<file path="src/rtl/nibble_serial_add_ctrl.sv">
// rtl/nibble_serial_add_ctrl.sv - nibble-serial WIDTH-bit adder sequencer around an external 4-bit adder
module nibble_serial_add_ctrl #(
    parameter int WIDTH = 16
) (
    input  logic             clk,
    input  logic             rst_n,
    input  logic             start,
    input  logic [WIDTH-1:0] op_a,
    input  logic [WIDTH-1:0] op_b,
    input  logic             cin,
    output logic             busy,
    output logic             done,
    output logic [WIDTH-1:0] sum,
    output logic             cout,
    output logic [3:0]       add_a,
    output logic [3:0]       add_b,
    output logic             add_cin,
    input  logic [3:0]       add_s,
    input  logic             add_cout
);

    localparam int N     = WIDTH / 4;
    localparam int IDX_W = (N > 1) ? $clog2(N) : 1;
    localparam logic [IDX_W-1:0] LAST_IDX = IDX_W'(N - 1);

    typedef enum logic [1:0] {
        IDLE = 2'd0,
        RUN  = 2'd1,
        DONE = 2'd2
    } state_t;

    state_t             state;
    logic [IDX_W-1:0]   idx;
    logic               carry_reg;
    logic [WIDTH-1:0]   a_reg;
    logic [WIDTH-1:0]   b_reg;
    logic [IDX_W+1:0]   bit_base;

    // Bit offset of the nibble currently on the adder; idx never exceeds N-1.
    assign bit_base = {idx, 2'b00};

    always_ff @(posedge clk or negedge rst_n) begin
        if (!rst_n) begin
            state     <= IDLE;
            idx       <= '0;
            carry_reg <= 1'b0;
            a_reg     <= '0;
            b_reg     <= '0;
            sum       <= '0;
            cout      <= 1'b0;
        end else begin
            case (state)
                IDLE: begin
                    if (start) begin
                        a_reg     <= op_a;
                        b_reg     <= op_b;
                        carry_reg <= cin;
                        idx       <= '0;
                        state     <= RUN;
                    end
                end
                RUN: begin
                    sum[bit_base +: 4] <= add_s;
                    carry_reg          <= add_cout;
                    if (idx == LAST_IDX) begin
                        cout  <= add_cout;
                        state <= DONE;
                    end else begin
                        idx <= idx + 1'b1;
                    end
                end
                DONE: begin
                    state <= IDLE;
                end
                default: begin
                    state <= IDLE;
                end
            endcase
        end
    end

    // The adder sees operands only while running; otherwise its inputs are parked at zero.
    always_comb begin
        add_a   = 4'h0;
        add_b   = 4'h0;
        add_cin = 1'b0;
        if (state == RUN) begin
            add_a   = a_reg[bit_base +: 4];
            add_b   = b_reg[bit_base +: 4];
            add_cin = carry_reg;
        end
    end

    assign busy = (state != IDLE);
    assign done = (state == DONE);

endmodule

</file>
<file path="config.mk">
export PLATFORM = asap7
export DESIGN_NAME = nibble_serial_add_ctrl
export DESIGN_NICKNAME = d
export VERILOG_FILES = /design/src/rtl/nibble_serial_add_ctrl.sv
export SDC_FILE = /design/constraint.sdc
export NUM_CORES = 1
export LEC_CHECK = 0
export ABC_AREA = 1
export BUFFER_PORTS_ARGS = -buffer_cell BUFx2_ASAP7_75t_R
export CAP_MARGIN = 10
export CORE_MARGIN = 1.2
export CORE_UTILIZATION = 56
export CORNER = BC
export DETAILED_ROUTE_END_ITERATION = 7
export PLACE_DENSITY_LB_ADDON = 0.15
export SLEW_MARGIN = 20
export SYNTH_ARGS = -nofsm -noshare
export SYNTH_HDL_FRONTEND = slang
export SYNTH_SLANG_ARGS = --single-unit
</file>
<file path="constraint.sdc">
# times in ps, capacitances in fF
create_clock -name clk -period 157 [get_ports clk]
set_input_delay 7.85 -clock clk [delete_from_list [all_inputs] [get_ports clk]]
set_output_delay 7.85 -clock clk [all_outputs]
set_load 3 [all_outputs]
</file>
Word level (Yosys, flattened, before mapping):

Cells that the tools add are included.

* $add $sub $neg: 2
* eq/ne operators: 6
* shift-type cells: 4
* muxes and demuxes: 12
* reduce and logical (&&, ||, !) cells: 8

Operator list (count)
* $shiftx A16 B5 Y4: 2
* $bwmux W16: 1
* $shift A4 B6 Y16 const A: 1
* $shiftx A4 B6 Y16: 1
* $mux W2: 4
* $mux W4: 2
* $pmux W2 S2: 2
* $reduce_and A2 Y1: 4
* $ne A2 B2 Y1 const B: 3
* $neg A4 Y6: 1
* $eq A2 B2 Y1 const B: 2
* $reduce_bool A2 Y1: 2
* $reduce_and A3 Y1: 1
* $add A2 B1 Y2 const B: 1
* $eq A2 B1 Y1 const B: 1
* $logic_not A2 Y1: 1
* $mux W1: 2
* $pmux W1 S2: 1

* register bits after elaboration: 54
* input port bits: 41
* output and inout bits: 28
* word-level logic and storage cells: 39

Logic depth before layout (Yosys ltp):

Gate-level depths: netlist (run 1).

* depth after elaboration: 3
* depth in mapped cells: 7
* mapped depth without buffers: 5

Worst setup path before layout (run 1):

No wires, ideal clock.

* path type: register to output
* from: reg idx[0]
* to: out add_a[1]
* arrival: 139.8 ps
* data required time: 149.2 ps
* slack: 9.4 ps
* stages on the path, launching flop included: 6
* buffers on the path: 1
* path through: DFFASRHQNx1 INVx2 BUFx2 NOR2x1 OAI21x1 AOI21x1

* longest elaborated chain between the ends: 2

Ends and longest elaborated chain
* from (decl): RTL line 33 `logic [IDX_W-1:0] idx;`
* from (signal assigned): RTL line 69 `idx <= idx + 1'b1;`
* $shiftx A16 B5 Y4: RTL line 88 `add_a = a_reg[bit_base +: 4];`
* $mux W4: RTL line 87 `if (state == RUN) begin`
* to (decl): RTL line 15 `output logic [3:0] add_a,`

No other way between the ends.

Worst setup path after layout (run 1):

* from: reg idx[0]
* to: out add_a[2]

The elaborated chain is that of the path after synthesis.

==> results.md, run 1 <==
* Final hold viol count at 0
* Final period utilization at 132.7%
* GPL Wtd Cong at 0.5386
* Min Tclk post-route at 208.3 ps
* Vias/cell at 6.508
* Fin Clk Skew at 5.045 ps
* Final setup viols at just under 60
* Initial Util at 58.93%
* Share of synthesized cell area in full adder, half adder and majority cells at 0%
* Final-report max-slew violation count at 0
* Kind of critical path: reg2out
* Area contributors post-synth: DFFASRHQNx1 48%, NOR2x1 14%, AOI21x1 11%, OAI21x1 10%, NAND2x1 3.9%
* Synth Area per Inst at 0.1511 um2
* Synth warn at 1
* Internal at 2154 uW
* Simple-Gate Fraction of Synth Area at 22.24%
* Total track usage at 11.68%
* Crit-path max FO at 5
* Layout area overhead at 62.95%
* Power share of the clock group at between 7 and 8%
* Critical Path AT at 200 ps
* Tot Pwr at between 3000 and 4000 uW
* # rows at 31
* Reg power frac at 29.0%
* Detail Placement HPWL at between 600 and 700 um
* Starting DRT DRC Count at 126
* CTS sink count at 54
* Port bufs at 68
* Nets at 612
* # DRC at 0
* Xor and xnor fraction of the mapped netlist area at 0%
* Die ar. at 123.7 um2
* Routed Antenna Nets at 0
* # IOs at just under 70
* Largest family of logic cells by synthesized area: simple AND/OR/NAND/NOR gates
* Worst Hold Slack at 5.959 ps
* Max clock buf depth at 2
* Die H at 11.12 um
* P_sw at 1810 uW
* First-pass GRT wire length at 1.847 mm
* Post-synthesis compound-gate area fraction at 21.90%
* CTS H-tree lvls at 2
* Yosys top cell by area: DFFASRHQNx1
* Normalized max-slew margin at between 70 and 80%
* Grt total ovfl at 0
* Diode count at 0
* Worst Hold Class: in2async
* Crit path max-delay family: flip-flops
* Slowest stage delay, CP at ~62 ps
* Root buffer cell: BUFx2
* CORE AREA at 72.32 um2
* Setup crit start kind: flip-flop
* Share of layout cells above drive strength 1 at 52.97%
* Seq cells post-synth at 54
* CTS Buf Count at 5
* Routed len/inst at 2.328 um
* Clock-pin slew on the worst setup and hold paths at between 30 and 40 ps
* Tightest Pin Transition at roughly 81 ps
* CTS tree: built
* Static leakage at 0.03832 uW
* Via count at 4126
* Worst vdd ir at between 15000 and 20000 uV
* Crit path cell chain: INVx2 > BUFx4f > NOR2x1 > OAI21x1 > AOI21x1 > BUFx3
* RSZ-0062 raised after global routing: true
* Combinational share of power at 63.7%
* Register area share after synthesis at 48.03%
* Pre-CTS WS at -5.858 ps
* Status: finished with violations
* Vias in the first global route at 3620
* Post-synth cell types at 20
* Switch share at a little under half
* Power per cell area at 57080 nW/um2
* Final setup TNS at -1063 ps
* CP Capture Type: output port
* Critical Path RT at 149 ps
* Top-area cell type share of the netlist area at between 40 and 50%
* Slowest CP cell: DFFASRHQNx1
* Final worst slack at -51.31 ps
* Failing checks: setup timing
* Die X at around 11 um
* Worst-Skew Late Latency at 44 ps
* TritonRoute pass-1 iters at 4
* Mapped cell area at around 43 um2
* Final core occ at 96.03%
* FMAX at 4801 MHz
* Number of max-cap violations at 0
* Synth Instances at 282
* Final WL at 1.476 mm
* Crit path buf inv count at 3
* Pin count of the biggest net entering global routing at 24
## logic make-up (layout without fill, tap and decap cells)
logic type             Yosys count  in the layout
DFF                             54             54
AOI/OAI and AO/OA               80             80
buffers and inverters           47            284
other                            1             54
and+or+nand+nor                100            100
## synthesized netlist by cell type
master	count
AND2x2	1
AO21x1	1
AOI21x1	41
BUFx12f	1
BUFx2	3
BUFx3	7
BUFx6f	5
DFFASRHQNx1	54
INVx1	28
INVx2	1
INVx3	1
INVx6	1
NAND2x1	19
NAND2x2	8
NAND3x2	1
NOR2x1	70
NOR2x2	1
OAI21x1	37
OAI22x1	1
TIEHIx1	1
## cell type report
type	instances	area, um2
Clock buffer	7	0.7727
Clock inverter	1	0.08748
Fill cell	134	2.872
Inverter	31	1.502
Multi-Input combinational cell	180	20.85
Sequential cell	54	20.47
Tap cell	62	1.808
Tie cell	54	2.362
Timing Repair Buffer	245	21.59
## per-stage QoR
| step | instances | cell area [um2] |
|---|---|---|
| after floorplan | 335 | 44.94 |
| after global placement | 469 | 52.15 |
| after detailed placement | 469 | 52.15 |
| after CTS | 601 | 65.54 |
| after global routing | 634 | 69.44 |
| final | 634 | 69.44 |
## power by group through the flow
stage | clock network (uW) | registers (uW) | logic (uW)
floorplan | 0 | 1100 | 1440
global placement | 0 | 1130 | 1750
detailed placement | 0 | 1140 | 1780
CTS | 286 | 1110 | 2210
global route | 300 | 1160 | 2590
finish | 291 | 1150 | 2520
## worst min-delay path, stage by stage
cell and delay (ps):
BUFx2 10, BUFx2 12, BUFx2 12, BUFx2 16, BUFx6f 18
## layer usage
metal / global-route usage, % / routed length, um
M2: 24.88 / 401
M3: 25.87 / 832
M4: 2.177 / 177
M5: 3.465 / 64
M6: 0 / 0
M7: 0 / 0
## cell usage in the layout, fill, tap and decap left out, drive strengths merged
cell type and instances:
BUF 252, NOR2 71, DFFASRHQN 54, TIEHI 54, AOI21 41, OAI21 37
INV 32, NAND2 27, NAND3 1, AND2 1, OAI22 1, AO21 1
## path summary, 6_finish.rpt
path / from / endpoint / slack (ps) / depth (start not counted)
min: rst_n / a_reg[14] / 6 / 5
max: idx[0] / add_a[2] / -51 / 6
min reg2reg: a_reg[6] / a_reg[6] / 42 / 1
max reg2reg: idx[0] / sum[0] / -19 / 6
max in group asynchronous: rst_n / a_reg[6] / 109 / 5
min in group clk: add_s[1] / sum[13] / 9 / 5
## what timing repair did
item                                   CTS  global route
setup endpoints to repair               55            63
setup buffers                           17            16
hold buffers                           101            15
resized for setup                       67            27
endpoints found under the hold margin   73            14
pin swaps                               19            11
cloned                                   6             2
(Power assumes the default switching activity.)
==> run 2: changes to the inputs <==
Settings changed: CTS_CLUSTER_DIAMETER from default to 20.
Clock period 157 ps to 194 ps, I/O delays scaled along.
==> results.md, run 2 (synthesis gave the netlist of run 1 again) <==
* Initial Util at 58.93% (unchanged)
* Final period utilization at 101.6%
* Final-report max-slew violation count at 0 (unchanged)
* Root buffer cell: BUFx2
* Static leakage at 0.03051 uW (-20%)
* Clock-pin slew on the worst setup and hold paths at 37 ps (about the same)
* Final worst slack at -3.069 ps (+48.24 ps)
* Inst Count DP at 460 (-1.9%)
* Via count at 3378 (-18%)
* Die X at 11.12 um (unchanged)
* Failing checks: setup timing
* Tightest Pin Transition at 78.57 ps (-2.009 ps)
* Worst vdd ir at 11980 uV (-24%)
* FMAX at between 5000 and 6000 MHz
* Most frequent cells in the layout: 179 x BUFx2, 54 x NOR2x1, 54 x DFFASRHQNx1, 54 x TIEHIx1, 41 x AOI21x1
* Starting DRT DRC Count at 67 (-47%)
* Total placed instance area at 51.13 um2 (-2.0%)
* Final WL at 1.001 mm (-32%)
* Vias/cell at 5.716 (-12%)
* Pin count of the biggest net entering global routing at 32 (+33%)
* Post-Layout Inst Area at 62.84 um2 (-9.5%)
* CORE AREA at 72.32 um2 (unchanged)
* Commonest non-fill, non-tap cell in the layout: BUFx2
* CP Capture Type: output port
* Routed Antenna Nets at 0 (unchanged)
* Routed len/inst at 1.694 um (-27%)
* Critical Path RT at 184 ps (+35 ps)
* Status: finished with violations
* GPL Wtd Cong at 0.5500 (+2.1%)
* TritonRoute pass-1 iters at 4 (unchanged)
* Grt total ovfl at 0 (unchanged)
* CTS tree: built
* # rows at 31 (unchanged)
* First-pass GRT wire length at 1.535 mm (-17%)
* Vias in the first global route at 3420 (-5.5%)
* Number of max-cap violations at 0 (unchanged)
* Final hold viol count at 0 (unchanged)
* CTS sink count at 54 (unchanged)
* Worst Hold Class: in2reg
* RSZ-0062 raised after global routing: true
* Diode count at 0 (unchanged)
* Layout area overhead at 47.45%
* Critical Path AT at 187 ps (-13 ps)
* # IOs at 69 (unchanged)
* Fin Clk Skew at 4.738 ps (-0.3069 ps)
* Setup crit start kind: flip-flop
* Kind of critical path: reg2out
* Worst-Skew Late Latency at 45 ps (about the same)
* Max clock buf depth at 2 (unchanged)
* CTS H-tree lvls at 2 (unchanged)
* Detail Placement HPWL at 582.5 um (-4.4%)
* Die H at 11.12 um (unchanged)
* Tot Pwr at 2855 uW (-28%)
* CTS Buf Count at 5 (unchanged)
* Final setup viols at 4 (-93%)
* Crit-path max FO at 6 (+1)
* Nets at 569 (-7.0%)
* Power per cell area at 45430 nW/um2 (-20%)
* Total track usage at 9.528% (-2.2 points)
* Port bufs at 68 (unchanged)
* Final setup TNS at -8.672 ps (+1054 ps)
* Min Tclk post-route at 197.1 ps
* Final non-filler cell total at 591 (-6.8%)
* Share of layout cells above drive strength 1 at 45.37% (-7.6 points)
* Die ar. at 123.7 um2 (unchanged)
* # DRC at 0 (unchanged)
* Normalized max-slew margin at 75.45% (+0.63 points)
run 2: critical path, cell delays in order (launching register included):
cell	delay (ps)
DFFASRHQNx1	57
BUFx6f	21
BUFx12f	15
NOR2x1	10
OAI21x1	10
AOI21x1	11
BUFx3	16
run 2: final cells by class:
type                       count  area (um2)
sequential                    54       20.47
multi-input combinational    180       19.74
timing repair buffer         202       16.07
fill                         280       9.477
tie                           54       2.362
tap                           62       1.808
inverter                      31       1.487
clock buffer                   7      0.8311
clock inverter                 1     0.07290
run 2: through the flow:
stage,worst slack [ps],util [%],hold WS (ps)
final,-3.069,86.90,8.092
after global routing,-8.334,86.90,6.848
after CTS,1.282,82.80,-15.36
after detailed placement,18.61,70.71,22.58
after global placement,21.29,70.71,22.15
after floorplan,44.52,-,-7.204
run 2: repair_timing:
item,CTS,global route
hold endpoints to repair,73,19
resized for setup,2,33
setup buffers,4,3
cloned,0,2
endpoints found under the setup margin,8,8
pin swaps,0,16
hold buffers,101,13
run 2: power breakdown:
part           switching [uW]  total, uW  internal, uW
sequential                188        926           738
combinational             977       1680           701
clock                     142        251           109
run 2: final timing paths:
path                        endpoint  slack, ps       from  cells after the start
hold / removal                sum[9]          8   add_s[1]                      5
hold reg to reg            b_reg[15]         42  b_reg[15]                      1
setup reg to reg              sum[2]          8     idx[0]                      7
max in group asynchronous  b_reg[14]        149      rst_n                      5
setup / recovery            add_b[3]         -3     idx[0]                      6
min in group asynchronous     sum[6]          8      rst_n                      5
run 2: metal layers:
metal	part of all wire [%]	vias to the layer above	wire length [um]	global-route usage [%]
M7	0	-	0	0
M6	0	0	0	0
M5	5.4	2	54	3.767
M4	8.9	52	89	2.956
M3	53	203	526	20.06
M2	33	1805	330	19.63
M1	-	1316	-	-
==> run 3: changes to the inputs <==
Clock period 194 ps to 225 ps, I/O delays scaled along.
==> results.md, run 3 (synthesis gave the netlist of run 1 again) <==
* Status: completed
* Die ar. at 123.7 um2 (unchanged)
* Final hold viol count at 0 (unchanged)
* Crit path max-delay family: buffers and inverters
* Grt total ovfl at 0 (unchanged)
* Final WL at 812 um (-19%)
* FMAX at 4847 MHz
* Slowest stage delay, CP at 50 ps (-7 ps)
* Clock-pin slew on the worst setup and hold paths at 33 ps (-4 ps)
* # rows at 31 (unchanged)
* Critical Path Start: idx[0]
* Kind of critical path: reg2out
* Crit-path max FO at 21 (+15)
* CP Capture Type: output port
* Worst-Skew Late Latency at 42 ps (-3 ps)
* Worst hold start: op_b[0]
* Crit path cell chain: BUFx3 > NOR2x1 > OAI21x1 > AOI21x1 > BUFx2
* Worst reg2reg setup slack at 36 ps (+28 ps)
* Final setup viols at 0 (-4)
* Crit path buf inv count at 2 (-1)
* Initial Util at 58.93% (unchanged)
* Share of layout cells above drive strength 1 at 37.37% (-8.0 points)
* Final setup TNS at 0 ps (+8.672 ps)
* Critical Path AT at 195 ps (+8 ps)
* Layout area overhead at 35.10%
* Pin count of the biggest net entering global routing at 55 (+72%)
* Setup crit start kind: flip-flop
* Via count at 3145 (-6.9%)
* Die H at 11.12 um (unchanged)
* RSZ-0062 raised after global routing: false
* Die X at 11.12 um (unchanged)
* Starting DRT DRC Count at 61 (-9.0%)
* Slowest CP cell: DFFASRHQNx1
* TritonRoute pass-1 iters at 3 (-1)
* Worst Hold Class: in2reg
* Critical Path RT at 214 ps (+29 ps)
* R2R Path Start: idx[0]
* Port bufs at 68 (unchanged)
* # IOs at 69 (unchanged)
* Most frequent cells in the layout: 158 x BUFx2, 70 x NOR2x1, 54 x DFFASRHQNx1, 54 x TIEHIx1, 41 x AOI21x1
* Total track usage at 8.292% (-1.2 points)
* Number of max-cap violations at 0 (unchanged)
* Vias/cell at 5.729 (+0.23%)
* Normalized max-slew margin at 44.92% (-31 points)
* Fin Clk Skew at 3.520 ps (-1.218 ps)
* Nets at 529 (-7.0%)
* Min Tclk post-route at ~210 ps
* Diode count at 0 (unchanged)
* CTS H-tree lvls at 2 (unchanged)
* # DRC at 0 (unchanged)
* Tot Pwr at 2146 uW (-25%)
* Vias in the first global route at 3061 (-10%)
* Static leakage at 0.02575 uW (-16%)
* CTS sink count at 54 (unchanged)
* CTS tree: built
* Detail Placement HPWL at 561.8 um (-3.6%)
* Power per cell area at 37270 nW/um2 (-18%)
* GPL Wtd Cong at 0.5439 (-1.1%)
* Routed len/inst at 1.479 um (-13%)
* Cts repair resizes at 0 (-2)
* CTS Buf Count at 5 (unchanged)
* Max clock buf depth at 2 (unchanged)
* Routed Antenna Nets at 0 (unchanged)
* Root buffer cell: BUFx2
* Worst vdd ir at 10990 uV (-8.3%)
* Final-report max-slew violation count at 0 (unchanged)
* Commonest non-fill, non-tap cell in the layout: BUFx2
* First-pass GRT wire length at 1.362 mm (-11%)
* Tightest Pin Transition at 176.3 ps (+97.69 ps)
* Final period utilization at 91.70%
* CORE AREA at 72.32 um2 (unchanged)
-- run 3: cell types whose count changed in the layout (fill, tap and decap cells not counted) --
cell	delta
BUFx8	+1
INVx2	+1
BUFx2	-21
NOR2x2	-16
BUFx12f	-3
BUFx12	-2
BUFx6f	-4
NOR2x1	+16
BUFx3	-12
INVx3	-2
-- run 3: worst min-delay path: stages --
cell	delay (ps)
BUFx2	10
BUFx2	12
BUFx2	13
NOR2x1	7
AOI21x1	5
-- run 3: final cells by class --
cell class              instances  area (um2)
multi-input cells             180       18.81
flip-flops and latches         54       20.47
fillers                       362       14.74
clock buffers                   6      0.5395
inverters                      31       1.473
repair buffers                162       12.12
well taps                      62       1.808
tie cells                      54       2.362
-- run 3: metrics by stage --
step	hold slack [ps]	cells	area [um2]	util, %	worst slack (ps)
floorplan	-5.654	335	44.94	-	73.97
global placement	25.16	455	50.58	69.94	42.73
detailed placement	25.51	455	50.58	69.94	41.16
CTS	0.8069	536	56.60	78.27	6.421
global route	0.2718	549	57.58	79.62	9.660
finish	1.665	549	57.58	79.62	18.68
-- run 3: path summary, 6_finish.rpt --
path / end / depth (start not counted)
worst max-delay path: add_b[0] / 5
worst min-delay path: b_reg[0] / 5
worst max register to register: sum[12] / 5
worst min register to register: a_reg[13] / 1
max in group asynchronous: a_reg[12] / 2
min in group asynchronous: sum[11] / 2
-- run 3: power by group --
group / internal [uW] / switching, uW
logic: 452 / 763
clock network: 50.5 / 106
registers: 637 / 137
total: 1140 / 1010
-- run 3: timing repair --
| action | CTS | global route |
|---|---|---|
| hold endpoints to repair | 50 | 14 |
| setup buffers | 1 | 2 |
| setup endpoints to repair | 7 | 7 |
| hold buffers | 74 | 11 |
-- run 3: layer usage --
metal	wire length (um)	part of all wire (%)	up-vias	GRT usage (%)
M7	0	0	-	0
M6	0	0	0	0
M5	42	5.2	0	2.960
M4	79	9.7	48	2.729
M3	404	50	189	16.68
M2	285	35	1674	18.17
M1	-	-	1234	-
